**src/rtl/ip_codma_bus_arbiter.sv**
```systemverilog
`timescale 1ns / 1ps
// ip_codma_bus_arbiter
//   Round-robin owner of the single codma system bus. Requester 0 is the DMA read
//   machine, requester 1 the write machine; extra requesters are optional. The owner
//   keeps the bus until its burst completes or is aborted. Completion, bus error,
//   timeout and illegal size are reported back as one-cycle pulses.
//
// Ports
//   clk_i, reset_n_i          clock, asynchronous active-low reset
//   req_i[NUM_REQ]            level request, held until done_o / error_o
//   size_i[NUM_REQ*4]         size code per requester, slice [4i+3:4i]
//   write_i[NUM_REQ]          direction per requester, 1 = write
//   grant_o[NUM_REQ]          one-hot, owner may move data beats
//   done_o / error_o          one-cycle completion / abort pulses
//   bus_req_o, bus_write_o,
//   bus_size_o[4]             request, direction and size code towards the bus
//   bus_grant_i, bus_valid_i,
//   bus_error_i               bus grant, one 64-bit beat moved, bus error
//   busy_o                    arbiter not idle
//   owner_o[OW]               index of current / last owner
module ip_codma_bus_arbiter #(
  parameter int unsigned NUM_REQ = 2,
  parameter int unsigned TIMEOUT = 255,
  parameter int unsigned OW      = $clog2(NUM_REQ)
) (
  input  logic                 clk_i,
  input  logic                 reset_n_i,
  input  logic [NUM_REQ-1:0]   req_i,
  input  logic [NUM_REQ*4-1:0] size_i,
  input  logic [NUM_REQ-1:0]   write_i,
  output logic [NUM_REQ-1:0]   grant_o,
  output logic [NUM_REQ-1:0]   done_o,
  output logic [NUM_REQ-1:0]   error_o,
  output logic                 bus_req_o,
  output logic                 bus_write_o,
  output logic [3:0]           bus_size_o,
  input  logic                 bus_grant_i,
  input  logic                 bus_valid_i,
  input  logic                 bus_error_i,
  output logic                 busy_o,
  output logic [OW-1:0]        owner_o
);

  typedef enum logic [1:0] {ArbIdle, ArbReq, ArbXfer, ArbDone} arb_state_e;

  localparam logic [15:0] TmoLimit = 16'(TIMEOUT);

  arb_state_e           state_q, state_d;
  logic [OW-1:0]        owner_q, owner_d;
  logic [OW-1:0]        ptr_q, ptr_d;
  logic [3:0]           size_q, size_d;
  logic                 write_q, write_d;
  logic [1:0]           beat_q, beat_d;
  logic [15:0]          tmo_q, tmo_d;
  logic [NUM_REQ-1:0]   done_q, done_d;
  logic [NUM_REQ-1:0]   error_q, error_d;

  logic                 pick_valid;
  logic [OW-1:0]        pick_idx;
  logic [OW-1:0]        cand;
  logic [3:0]           pick_size;
  logic                 pick_write;
  logic                 abort;

  // Beats of 64 bits per size code; 0 marks an illegal code.
  function automatic logic [2:0] beats_of(input logic [3:0] code);
    case (code)
      4'd3:    beats_of = 3'd1;
      4'd8:    beats_of = 3'd2;
      4'd9:    beats_of = 3'd4;
      default: beats_of = 3'd0;
    endcase
  endfunction

  // First active request searching upward from the pointer, wrapping at NUM_REQ.
  always_comb begin
    pick_valid = 1'b0;
    pick_idx   = '0;
    cand       = '0;
    pick_size  = '0;
    pick_write = 1'b0;
    for (int unsigned i = 0; i < NUM_REQ; i++) begin
      cand = OW'((32'(ptr_q) + i) % NUM_REQ);
      if (!pick_valid && req_i[cand]) begin
        pick_valid = 1'b1;
        pick_idx   = cand;
      end
    end
    for (int unsigned j = 0; j < NUM_REQ; j++) begin
      if (pick_idx == OW'(j)) begin
        pick_size  = size_i[4*j +: 4];
        pick_write = write_i[j];
      end
    end
  end

  // Bus error outranks the final beat; timeout behaves exactly like a bus error.
  assign abort = bus_error_i || (tmo_q == TmoLimit);

  always_comb begin
    state_d = state_q;
    owner_d = owner_q;
    ptr_d   = ptr_q;
    size_d  = size_q;
    write_d = write_q;
    beat_d  = beat_q;
    tmo_d   = tmo_q;
    done_d  = '0;
    error_d = '0;
    unique case (state_q)
      ArbIdle: begin
        if (pick_valid) begin
          owner_d = pick_idx;
          size_d  = pick_size;
          write_d = pick_write;
          beat_d  = '0;
          tmo_d   = '0;
          if (beats_of(pick_size) == 3'd0) begin
            // Illegal size never reaches the bus.
            state_d           = ArbDone;
            error_d[pick_idx] = 1'b1;
          end else begin
            state_d = ArbReq;
          end
        end
      end
      ArbReq: begin
        if (abort) begin
          state_d          = ArbDone;
          error_d[owner_q] = 1'b1;
          beat_d           = '0;
          tmo_d            = '0;
        end else if (!req_i[owner_q]) begin
          state_d = ArbIdle;
        end else if (bus_grant_i) begin
          state_d = ArbXfer;
          beat_d  = '0;
          tmo_d   = '0;
        end else begin
          tmo_d = tmo_q + 16'd1;
        end
      end
      ArbXfer: begin
        if (abort) begin
          state_d          = ArbDone;
          error_d[owner_q] = 1'b1;
          beat_d           = '0;
          tmo_d            = '0;
        end else if (bus_valid_i) begin
          tmo_d = '0;
          if ({1'b0, beat_q} == beats_of(size_q) - 3'd1) begin
            state_d         = ArbDone;
            done_d[owner_q] = 1'b1;
            beat_d          = '0;
          end else begin
            beat_d = beat_q + 2'd1;
          end
        end else begin
          tmo_d = tmo_q + 16'd1;
        end
      end
      ArbDone: begin
        state_d = ArbIdle;
        if (32'(owner_q) == NUM_REQ - 1) begin
          ptr_d = '0;
        end else begin
          ptr_d = owner_q + OW'(1);
        end
      end
      default: state_d = ArbIdle;
    endcase
  end

  always_ff @(posedge clk_i or negedge reset_n_i) begin
    if (!reset_n_i) begin
      state_q <= ArbIdle;
      owner_q <= '0;
      ptr_q   <= '0;
      size_q  <= '0;
      write_q <= 1'b0;
      beat_q  <= '0;
      tmo_q   <= '0;
      done_q  <= '0;
      error_q <= '0;
    end else begin
      state_q <= state_d;
      owner_q <= owner_d;
      ptr_q   <= ptr_d;
      size_q  <= size_d;
      write_q <= write_d;
      beat_q  <= beat_d;
      tmo_q   <= tmo_d;
      done_q  <= done_d;
      error_q <= error_d;
    end
  end

  always_comb begin
    grant_o = '0;
    grant_o[owner_q] = (state_q == ArbXfer);
  end

  assign done_o      = done_q;
  assign error_o     = error_q;
  assign bus_req_o   = (state_q == ArbReq) || (state_q == ArbXfer);
  assign bus_write_o = bus_req_o & write_q;
  assign bus_size_o  = bus_req_o ? size_q : 4'd0;
  assign busy_o      = (state_q != ArbIdle);
  assign owner_o     = owner_q;

endmodule

```
**config.mk**
```make
export PLATFORM = asap7
export DESIGN_NAME = ip_codma_bus_arbiter
export DESIGN_NICKNAME = d
export VERILOG_FILES = /design/src/rtl/ip_codma_bus_arbiter.sv
export SDC_FILE = /design/constraint.sdc
export NUM_CORES = 1
export LEC_CHECK = 0
export ABC_AREA = 1
export ABC_CLOCK_PERIOD_IN_PS = 285
export BUFFER_PORTS_ARGS = -buffer_cell BUFx4_ASAP7_75t_R
export CAP_MARGIN = 10
export CORE_MARGIN = 2
export CORE_UTILIZATION = 46
export CORNER = BC
export CTS_CLUSTER_DIAMETER = 20
export DETAILED_ROUTE_END_ITERATION = 8
export HOLD_SLACK_MARGIN = 10.0
export PLACE_DENSITY = 0.67
export SYNTH_ARGS = -nofsm -noshare
export SYNTH_HDL_FRONTEND = slang
export SYNTH_SLANG_ARGS = --single-unit
```
**constraint.sdc**
```tcl
# times in ps, capacitances in fF
create_clock -name clk_i -period 285 [get_ports clk_i]
set_input_delay 57 -clock clk_i [delete_from_list [all_inputs] [get_ports clk_i]]
set_output_delay 57 -clock clk_i [all_outputs]
set_load 10 [all_outputs]
```
---- After elaboration in Yosys (flattened, before gate mapping) ----
Index checks and enable logic that the tools add are counted.
storage, ports and cells
  flip-flop bits (word level) ............. 31
  ROM bits ................................ 0
  memories ................................ 0
  word-level logic and storage cells ...... 111
  input port bits ......................... 17
  bits in latches ......................... 0
  RAM bits ................................ 0
cells by class
  bitwise operators ....................... 2
  magnitude comparators ................... 6
  shifts and indexed selects .............. 0
  reductions and logical operators ........ 15
  divide/modulo/power cells ............... 0
  multiply operators ...................... 0
  mux-type cells .......................... 57
  $add $sub $neg .......................... 5
  equality and inequality tests ........... 17
operator list
  kind                                                        number
  2-to-1 mux 16 bit                                           6
  case mux 16 bit (3 select lines)                            1
  2-to-1 mux 2 bit                                            22
  case mux 3 bit (3 select lines)                             2
  adder 16 x 1 -> 16 bit, second input constant               1
  equality test 16 x 8 -> 1 bit, second input constant        1
  equality test 4 bit, second input constant                  4
  2-to-1 mux 3 bit                                            5
  2-to-1 mux 1 bit                                            14
  inequality test 3 bit, second input constant                4
  equality test 4 x 2 -> 1 bit, second input constant         2
  less-than comparator 1 x 2 -> 1 bit, second input constant  4
  2-to-1 mux 4 bit                                            2
  case mux 2 bit (4 select lines)                             1
  case mux 2 bit (3 select lines)                             1
  AND reduction 5 bit                                         1
  equality test 2 bit, second input constant                  2
  inequality test 4 bit, second input constant                1
  case mux 2 bit (2 select lines)                             1
  AND reduction 4 bit                                         1
  equality test 2 x 3 -> 1 bit                                1
  logical AND 1 bit                                           3
  zero test 3 bit                                             1
  AND reduction 3 bit                                         1
  other kinds (16)                                            20

---- Longest topological paths before layout ----
Gate-level depths: netlist (run 1).
  word-level depth ........................ 15
  mapped depth ............................ 10
  gate-level depth less buffers ........... 9

---- Worst setup path before layout (run 1) ----
Ideal clock, no wire load.
  path type ............................... reg-to-output
  start ................................... reg state_q[1]
  end ..................................... out bus_size_o[2]
  path slack .............................. 13.5 ps
  data arrival time ....................... 214.5 ps
  required time ........................... 228.0 ps
  stages on the path, launching flop included .. 6
  cell sequence ........................... DFFASRHQNx1 -> INVx1 -> NAND2x1 -> NAND2x1 -> INVx2 -> NOR2x1
on the way
  longest elaborated chain between the ends .. 3
  elaborated cells between the ends (all ways) .. 4
RTL lines
  item                                                                        RTL line  text
  from (decl)                                                                 48        arb_state_e state_q, state_d;
  from (signal assigned)                                                      176       state_q <= ArbIdle;
  from (signal assigned)                                                      186       state_q <= state_d;
  equality test 2 x 1 -> 1 bit / equality test 2 bit (equally long branches)  205       assign bus_req_o = (state_q == ArbReq) || (state_q == ArbXfer);
  logical OR 1 bit *                                                          205
  net bus_req_o                                                               34        output logic bus_req_o,
  2-to-1 mux 4 bit *                                                          207       assign bus_size_o = bus_req_o ? size_q : 4'd0;
  to (decl)                                                                   36        output logic [3:0] bus_size_o,
Mark *: on every way through the listed nets, which the timed path passes. The rest lies on a longest branch.

---- Final worst setup path (run 1) ----
  start ................................... reg state_q[0]
  end ..................................... out bus_size_o[2]
on the way
  longest elaborated chain between the ends .. 3
  elaborated cells between the ends (all ways) .. 4
RTL lines
  item                                                                        RTL line
  equality test 2 x 1 -> 1 bit / equality test 2 bit (equally long branches)  205
  logical OR 1 bit *                                                          205
  2-to-1 mux 4 bit *                                                          207
Every way passes the cells marked *; elsewhere a longest branch is shown, timed or not.

==> results by stage, run 1 <==
Global routing:
- The remaining global-route overflow is 0.
- The total global routing track utilization is under 10%.
- The via count of the first global-routing pass came to 2033.
- Entering global routing, the biggest net connects 32 pins.
- The wire length of the first global-routing pass is roughly 1000 microns.

Layout:
- Cells fill 58.5% of the core in the end.
- The post-layout net count is 342.
- The antenna diode instance count is 0.
- Once layout is complete, the cells apart from fillers number roughly 390.
- Cells with a size suffix above 1 make up 22.7% of the layout.
- The layout overhead on the synthesized area is 20.1%.

STA:
- The count of final setup violators is 0.
- The pin slew with the least headroom to its limit is ~91 ps.
- The worst clock skew is 3.46 ps.
- For the final routed database, the setup TNS stands at 0 ps.
- The count of pins over their slew limit is 0.
- The count of endpoints failing hold in the final timing report is 0.
- The clock period minus final worst setup slack is 271 ps.
- Setup slack closes at ~14 ps.
- The final cycle utilization of the critical path is 95.0%.
- Timing would allow up to 3690 MHz.
- Headroom to the max-slew limit came out at 71.5%.
- Setup repair after global routing left no endpoint under its margin.
- Hold timing on the final database bottoms out at a slack of 25.4 ps.

Drt:
- The first routing iteration left 48 violations.
- The number of design rule violations left after detail routing is 0.
- In this run the remaining antenna-violating nets after routing total 0.
- After detailed routing, the total wire length is 603 microns.
- The post-detailed-route wirelength per cell is 1.56 microns.
- The overall via count from detail_route is 2208.
- The detailed-route vias per instance is 5.72.
- The first detailed-routing pass took 4 iterations.

Clocking:
- The count of clock tree sinks is 31.
- The clock tree root driver cell is BUFx2.
- The clock-pin slew of the registers on the worst-case setup and hold paths is 23 ps.
- The TritonCTS clock tree is built.
- The clock passes through at most 2 buffers.
- The TritonCTS buffer count is 5.
- The H-tree depth reported by CTS is 2.
- The clock insertion delay at the later pin of the skew report is between 30 and 40 ps.

Placement:
- The placement-stage worst setup slack is between 40 and 50 ps.
- Buffers placed on the I/O ports in this run total 30.
- The number of placed cells counting well taps is 378.
- The half-perimeter wire length after placement is 485 microns.
- The congestion estimate from routability-driven global placement came to 0.586.

Yosys:
- Synthesis handed over a netlist of about 260 instances.
- The most common cell in the synthesized netlist is NAND2x1.
- In the post-synthesis netlist, the biggest area contributors are DFFASRHQNx1 36%, NAND2x1 12%, OAI21x1 9.5%.
- The most used flip-flop cell after synthesis is DFFASRHQNx1.
- Summing every instance area after synthesis gives roughly 33 sq um.
- Sequential elements use 35.6% of the synthesized area.
- The commonest cells after synthesis are 45 x NAND2x1, 41 x INVx1, 35 x NOR2x1, 31 x DFFASRHQNx1, 27 x OAI21x1.
- The number of synthesized register bits is 31.
- The fraction of synthesized cell area taken by the top area cell type is between 30% and 40%.
- DFFASRHQNx1 takes more of the synthesized area than any other cell.
- Each instance of the synthesized netlist takes up on average 0.126 sq um.
- The fraction of synthesis flops using an asynchronous set or reset pin is 100%.
- For this run, the number of Yosys warnings is 1.
- After synthesis, the netlist uses 25 different library cells.

Outcome:
- The run finished with clean final reports.

Setup path:
- The biggest cell delay along the critical path is just over 50 ps.
- The kind of cell adding the most delay to the critical path is buffers and inverters.
- The arrival time at the worst endpoint is 214 ps.
- The buffers plus inverters on the worst setup path is 3.
- STA classifies the critical path endpoint as an output pin.
- The critical path is of the reg2out type.
- The startpoint class of the critical path is a flip-flop.
- For this design, the slowest cell found on the critical path is DFFASRHQNx1.
- Traced cell by cell, the critical path runs through INVx1, NAND2x1, NAND2x2, INVx2, NOR2x1, BUFx4.
- For the worst setup path, the data required time is 228 ps.
- The largest fanout on the critical path is 8.

Power:
- The power per standard cell area is 23900 mW/mm^2.
- The reported leakage power is 19.5 nW.
- Across the VDD grid, the largest voltage drop is 6520 uV.

Floorplanning:
- The starting density of the core is 48.7%.
- The area of the placeable core is 67.8 sq um.
- The die width is roughly 12 microns.
- The number of standard-cell rows in the floorplan is 30.
- The die covers 156 sq um.
- The number of placed I/O pins is 31.
- The floorplan step set the die height to 12.5 microns.

Run:
- The number of maximum-capacitance constraint violations is 0.

Min path:
- The tightest min-delay check is of the in2async type.
## registers in the layout, summed over array words and instances (netlist names)
register and flops:
state_q 2, error_o 2, ptr_q 1, done_o 2, beat_q 2, write_q 1, size_q 4, tmo_q 16
owner_o 1
## cells in the final DEF (no fill, tap or decap), types with 2 or more instances in the layout
| master | count |
|---|---|
| NOR2x2 | 4 |
| AOI21x1 | 18 |
| XNOR2x2 | 2 |
| NAND2x2 | 4 |
| NAND3x1 | 6 |
| OA21x2 | 7 |
| NAND2x1 | 44 |
| TIEHIx1 | 31 |
| AND5x1 | 2 |
| XOR2x2 | 5 |
| NOR2x1 | 35 |
| AND2x2 | 7 |
| OAI21x1 | 27 |
| DFFASRHQNx1 | 31 |
| AND3x1 | 4 |
| BUFx2 | 7 |
| BUFx3 | 2 |
| BUFx4 | 30 |
| AO21x1 | 10 |
| OR2x2 | 3 |
| INVx1 | 41 |
## worst paths after layout
| path | startpoint | end | slack [ps] | cells past startpoint |
|---|---|---|---|---|
| max in group asynchronous | reset_n_i | size_q[1] | 240 | 1 |
| min | reset_n_i | tmo_q[11] | 25 | 1 |
| max | state_q[0] | bus_size_o[2] | 14 | 6 |
| min reg2reg | write_q | write_q | 42 | 1 |
| max reg2reg | state_q[1] | beat_q[1] | 45 | 8 |
| min in group clk_i | write_i[1] | write_q | 37 | 3 |
## repair_timing
item | in CTS | in global routing
setup buffers | 0 | 0
endpoints found under the setup margin | 0 | 2
hold buffers | 0 | 0
resized for setup | 0 | 1
## area by class of cell
class	count	area, sq um
well taps	60	1.75
repair buffers	32	3.24
fillers	409	28.2
multi-input cells	181	18.9
flip-flops and latches	31	11.8
inverters	43	1.95
clock buffers	8	0.744
tie cells	31	1.36
## metal layers
metal	track usage [%]	wire length (microns)	share of wire [%]
M4	1.46	30	5.0
M7	0	0	0
M6	0	0	0
M2	12.3	266	44
M5	1.63	21	3.5
M3	9.48	283	47
## logic make-up (layout without fill, tap and decap cells)
group / after synthesis / after routing / synth area share [%]
AO/OA/AOI/OAI: 63 / 63 / 21.2
XOR/XNOR: 7 / 7 / 3.40
buffers and inverters: 49 / 83 / 7.33
flip-flops: 31 / 31 / 35.6
other: 1 / 31 / 0.133
AND/OR/NAND/NOR: 111 / 111 / 32.4
## power by group
group / switching [mW] / internal (mW)
combinational: 0.419 / 0.197
clock: 0.0570 / 0.0560
sequential: 0.0423 / 0.176
## stage by stage
stage	instance area, sq um	power, mW
after floorplan	34.3	0.729
after global placement	38.8	0.838
after detailed placement	38.8	0.839
after CTS	39.6	0.951
after global routing	39.6	0.982
final	39.6	0.948
(Power assumes the default switching activity.)
==> run 2, diff against run 1 <==
ABC_CLOCK_PERIOD_IN_PS = unset   (was 285)
clock period = 280 ps   (was 285 ps; I/O delays follow)
==> run 2 against run 1 <==
Effect of this change:
- register-to-register slack got worse by 11 ps
- sequential share of layout area about the same
- wire length decreased by 1.5%
- critical path depth stayed put
- critical path type unchanged
- critical endpoint unchanged
- largest cell class unchanged
==> results by stage, run 2 (same netlist as run 1, synthesis figures left out) <==
Setup path:
- The reg2reg setup slack is 34 ps.
- The start of the worst register-to-register path is state_q[1].
- The critical path class is reg2out.
- Walking the worst path, the cells encountered are INVx1, NAND2x1, NAND2x2, INVx2, NOR2x1, BUFx4.
- STA puts the critical path data arrival time at approximately 210 ps.
- STA puts the critical path data required time at ~220 ps.
- The biggest cell delay along the critical path is 49 ps.
- The startpoint class of the critical path is a flip-flop.
- The critical path starts at state_q[0].
- The largest individual stage delay along the critical path comes from the cell DFFASRHQNx1.
- Along the worst path, the maximum fanout reaches 8.
- Measured in cells, the most critical reg-to-reg path has a length of 8.
- The element type at the critical path end is an output pin.
- The reg-to-reg endpoint is beat_q[1].

Drt:
- The post-detailed-route wirelength per cell is 1.54 microns.
- The first routing iteration left 48 violations.
- The first-pass iteration count of the detailed router is 2.
- After detailed routing, the number of remaining DRC violations is 0.
- The final wirelength is 594 microns.
- The sum of routed wire segments on M2 is 244 microns.
- The detail route stage leaves a number of antenna-violating nets equal to 0.
- The wire length on M3 is approximately 280 microns.
- The uppermost metal layer occupied by signal nets is M5.
- Across all layers, the routed design uses around 2200 vias.
- The routed length on M4 is 41 microns.
- The detailed-route vias per instance is 5.69.

Clocking:
- In this run, post-CTS hold repair placed 0 buffers.
- The clock tree root driver cell is BUFx2.
- After clock tree synthesis, the setup repair step added 0 buffers.
- Counting the buffers created by CTS gives 5.
- No sink is reached through more buffers than the 2 on the longest clock path.
- The count of clock tree sinks is 31.
- The clock insertion delay at the later pin of the skew report is 38 ps.
- The H-tree depth reported by CTS is 2.
- After clock tree synthesis, the clock-pin slew on the worst setup and hold paths is 22 ps.
- The TritonCTS clock tree is built.

Power:
- Dividing total power by cell area gives a power density of between 20000 and 25000 mW/mm^2.
- The reported leakage power is between 15 and 20 nW.
- The maximum vdd drop is 6850 uV.

Global routing:
- Entering global routing, the biggest net connects 32 pins.
- The via count of the first global-routing pass was 2110.
- The wire length of the first global-routing pass is 995 microns.
- The remaining global-route overflow is 0.
- The total global routing track utilization is 5.02%.

STA:
- Once routing completed, OpenROAD measured the worst setup slack at 13.6 ps.
- For this run, the top clock speed supported by timing is 3750 MHz.
- The post-route setup TNS is 0 ps.
- The final cycle utilization of the critical path is 95.2%.
- The worst clock skew is 3.74 ps.
- The worst pin sits at a relative slew slack of 72.4%.
- The clock period minus final worst setup slack is 266 ps.
- Setup repair after global routing left no endpoint under its margin.
- The count of pins over their slew limit is 0.
- Final hold analysis gives a worst-case slack of 25.8 ps.
- The count of endpoints failing hold in the final timing report is 0.
- Setup violations remaining at the end of the flow were counted as 0.
- At the pin with the least slew margin, the transition time is 88.4 ps.

Layout:
- The core occupancy in the finished layout is 58.5%.
- The largest registers in the layout are tmo_q: 16 flops, size_q: 4 flops.
- The register with the most flip-flops is tmo_q.
- Relative to the synthesized area, the layout overhead comes to 20.2%.
- In the layout the commonest cells are 44 x NAND2x1, 41 x INVx1, 35 x NOR2x1.
- The most common cell after layout, fill and taps aside is NAND2x1.
- The antenna diode instance count is 0.
- The share of layout cells above drive strength 1 is 22.7%.
- The net count of the finished layout is 342.
- For this run, the number of standard cells in the final layout without fillers is between 300 and 400.
- The register with the most flip-flops in the layout has 16 of them.

Run:
- The tool flagged a number of max-cap violations equal to 0.

Floorplanning:
- 31 I/O pins were placed.
- Measured along the y axis, the die boundary spans about 12 microns.
- The die outline area is 156 sq um.
- Row generation in the floorplan step produced 30 rows.
- The starting density of the core is 48.7%.
- The area of the placeable core is roughly 68 sq um.
- The die width is 12.5 microns.

Min path:
- The tightest min-delay check is of the in2async type.

Placement:
- The number of buffers inserted by port buffering is 30.
- Routability-driven placement finished with a final weighted congestion of 0.573.
- After detailed placement, the design holds a cell count of 378.
- The placement-stage worst setup slack is 43.8 ps.
- The half-perimeter wire length after placement is 483 microns.

Outcome:
- The flow ran to the end, and the final reports show no timing, DRC or antenna violations.
[run 2: cell count changes in the layout (fill, tap and decap cells not counted)]
| cell | delta |
|---|---|
| BUFx12 | -1 |
| BUFx2 | -1 |
| BUFx8 | +2 |
[run 2: worst max-delay path by stage]
stage                    end  slack, ps  depth (start not counted)
3_3_place_gp        tmo_q[6]         45                          9
5_1_grt        bus_size_o[2]          3                          6
6_report       bus_size_o[2]         14                          6
3_5_place_dp        tmo_q[6]         44                          9
4_1_cts        bus_size_o[2]          5                          6
2_1_floorplan  bus_size_o[2]          9                          5
[run 2: timing repair]
item,CTS,global route
setup endpoints to repair,0,2
resized for setup,0,1
hold endpoints to repair,0,0
[run 2: area by class of cell]
type / instances / area (sq um)
Clock buffer: 8 / 0.787
Fill cell: 399 / 28.1
Inverter: 43 / 1.95
Multi-Input combinational cell: 181 / 18.9
Sequential cell: 31 / 11.8
Tap cell: 60 / 1.75
Tie cell: 31 / 1.36
Timing Repair Buffer: 32 / 3.24
[run 2: metrics by stage]
step                area [sq um]  total power [mW]
global placement            38.8             0.852
floorplan                   34.3             0.742
detailed placement          38.8             0.855
global route                39.7              1.00
finish                      39.7             0.967
CTS                         39.6             0.972
[run 2: worst max-delay path: cells and delay by family, from the launching register on]
kind                   cells  cell delay, ps
flip-flops                 1              49
buffers and inverters      3              67
AND/OR/NAND/NOR            3              54
[run 2: report_power, final]
group	internal, mW	switching [mW]
Combinational	0.201	0.427
Clock	0.0604	0.0565
Sequential	0.179	0.0431
Total	0.440	0.526
[run 2: routing by layer]
metal	GRT usage [%]	vias to the layer above
M7	0	-
M6	0	0
M5	1.76	0
M4	1.48	26
M3	9.88	86
M2	11.3	1173
M1	-	912
==> run 3, diff against run 2 <==
REMOVE_ABC_BUFFERS = 1   (was unset)
==> run 3 against run 2 <==
Effect of this change:
- non-clock buffer count stayed put
- combinational power hardly changed
- die area stayed put
- highest routed layer unchanged
==> results by stage, run 3 (same netlist as run 1, synthesis figures left out) <==
Clocking:
- The tree built by TritonCTS fans out to 31 sinks.
- The clock tree root driver cell is BUFx2.
- In this run the post-CTS setup repair buffer count came out at 0.
- The later pin in the worst-skew pair is clocked with a latency of 37 ps.
- The count of instances resized after the clock tree is built is 0.
- TritonCTS built the clock tree.
- The number of buffers between clock root and the deepest sink is 2.
- In this run, CTS created clock tree buffers numbering 5.
- The clock-pin slew of the registers on the worst-case setup and hold paths is 21 ps.
- The H-tree depth reported by CTS is 2.
- For this design, the CTS-stage hold fixing added 0 buffers.

Global routing:
- The maximum number of pins on one net before global-route repair is 32.
- The via count of the first global-routing pass came to 2018.
- Summed over all layers, the global routing overflow is 0.
- The first global-routing pass estimated 976 microns of wire.
- Global routing used under 10% of the available tracks.

Power:
- In this run the power density over the cells is 24200 mW/mm^2.
- The clock share of power is 11.7%.
- The reported leakage power is roughly 20 nW.
- The share of total power dissipated in combinational logic is 65.1%.
- The internal power contribution is 0.437 mW.
- Of the total power, the share spent switching nets is 54.4%.
- IR analysis of the VDD net gives a maximum drop of between 6000 and 7000 uV.
- Of the total power, registers draw 23.2%.
- The net switching power figure is 0.522 mW.

Drt:
- In this run, the number of DRC markers left after iteration 0 of detailed routing was 45.
- In the routed layout, each cell is associated on average with a via count of 5.73.
- The number of design rule violations left after detail routing is 0.
- The number of routed nets with antenna violations is 0.
- Dividing the detail-routed wire length by the instance count gives 1.48 microns.
- For this block, the via count after detailed routing is around 2200.
- The final wirelength is 571 microns.
- The first-pass iteration count of the detailed router is 4.

Layout:
- The layout overhead on the synthesized area is 20.1%.
- 0 antenna diodes ended up in the layout.
- The non-filler instance count after layout is about 390.
- The net count of the finished layout is 342.
- The register with the most flip-flops is tmo_q.
- The filler cells instantiated in the layout total 407.
- The library cells used most frequently in the layout, excluding fill and tap cells, are 44 x NAND2x1, 41 x INVx1, 35 x NOR2x1.
- The flip-flop count of the largest register after layout is 16.
- The most common cell after layout, fill and taps aside is NAND2x1.
- The largest registers in the layout are tmo_q: 16 flops, size_q: 4 flops.
- The post-route netlist has 22.7% of its cells at a drive strength greater than 1.

Placement:
- The weighted congestion at the end of routability-driven global placement is 0.581.
- The half-perimeter wire length after placement is 470 microns.
- The number of buffers inserted by port buffering is 30.
- The number of placed cells counting well taps is 378.

Run:
- Across the run, the number of max-cap violations was 0.

Setup path:
- The largest single stage delay on the critical path is 50 ps.
- The slowest stage cell on the critical path is DFFASRHQNx1.
- The startpoint class of the critical path is a flip-flop.
- The signal on the critical path passes through INVx1, NAND2x1, NAND2x2, INVx2, NOR2x1, BUFx4.
- The kind of cell adding the most delay to the critical path is buffers and inverters.
- Of all nets on the critical path, the largest fanout is 8.
- The buffers plus inverters on the worst setup path is 3.
- The critical path class is reg2out.
- The required time at the endpoint of the critical path is 224 ps.
- The worst setup path is captured at an output pin.
- For the worst setup path, the data arrival time is 214 ps.

STA:
- The pin slew with the least headroom to its limit is 88.4 ps.
- The count of pins over their slew limit is 0.
- The count of final setup violators is 0.
- Setup repair after global routing left no endpoint under its margin.
- For the final database, setup skew stands at 3.36 ps.
- The clock period minus final worst setup slack is 270 ps.
- The worst slew margin relative to its limit is 72.4%.
- The final cycle utilization of the critical path is a little over nine tenths.
- The count of endpoints failing hold in the final timing report is 0.
- The peak clock frequency supported by timing is between 3000 and 4000 MHz.
- Setup total negative slack on the finished layout was measured at 0 ps.

Floorplanning:
- The floorplan step set the die height to 12.5 microns.
- The total area inside the core boundary comes to 67.8 sq um.
- The starting density of the core is about half.
- 31 I/O pins were placed.
- The die outline area is about 160 sq um.
- The number of standard-cell rows in the floorplan is 30.
- The die width is approximately 12 microns.

Min path:
- The kind of path behind the tightest hold check is in2async.

Outcome:
- The run finished with clean final reports.
[run 3: changes by cell type in the layout (fill, tap and decap cells not counted)]
cell,delta
BUFx2,+1
BUFx12,+1
BUFx8,-2
[run 3: per-layer routing]
metal  vias to the layer above  track usage [%]  routed length (microns)
M3                          92             9.35                      275
M4                          34             1.72                       36
M1                         912                -                        -
M5                           0             1.52                       21
M7                           -                0                        0
M2                        1174             11.3                      238
M6                           0                0                        0
[run 3: worst paths after layout]
| path | slack [ps] | endpoint | start | cells past startpoint |
|---|---|---|---|---|
| min in group clk_i | 35 | write_q | write_i[1] | 3 |
| max in group asynchronous | 237 | tmo_q[6] | reset_n_i | 1 |
| min reg2reg | 40 | write_q | write_q | 1 |
| min | 25 | size_q[1] | reset_n_i | 1 |
| max reg2reg | 26 | tmo_q[5] | tmo_q[0] | 8 |
| max | 10 | bus_size_o[2] | state_q[0] | 6 |
[run 3: cell type report]
type,instances,area [sq um],area share (%)
multi-input combinational,181,18.9,47.6
timing repair buffer,32,3.24,8.16
tap,60,1.75,4.41
sequential,31,11.8,29.6
inverter,43,1.95,4.93
clock buffer,8,0.744,1.88
tie,31,1.36,3.42
[run 3: power groups by stage]
stage	clock network [mW]	logic, mW	registers [mW]
final	0.112	0.624	0.223
after global routing	0.121	0.653	0.225
after CTS	0.114	0.627	0.223
after detailed placement	0	0.625	0.227
after global placement	0	0.625	0.226
after floorplan	0	0.505	0.222
[run 3: through the flow]
stage | setup WS, ps | utilization, % | instance area (sq um) | hold slack (ps) | power (mW)
final | 10.5 | 58.5 | 39.6 | 24.7 | 0.959
after global routing | 0.430 | 58.5 | 39.6 | 24.1 | 0.999
after CTS | 0.905 | 58.4 | 39.6 | 26.2 | 0.964
after detailed placement | 30.3 | 57.3 | 38.8 | 40.6 | 0.852
after global placement | 34.1 | 57.3 | 38.8 | 40.7 | 0.851
after floorplan | 9.49 | - | 33.9 | 39.1 | 0.727
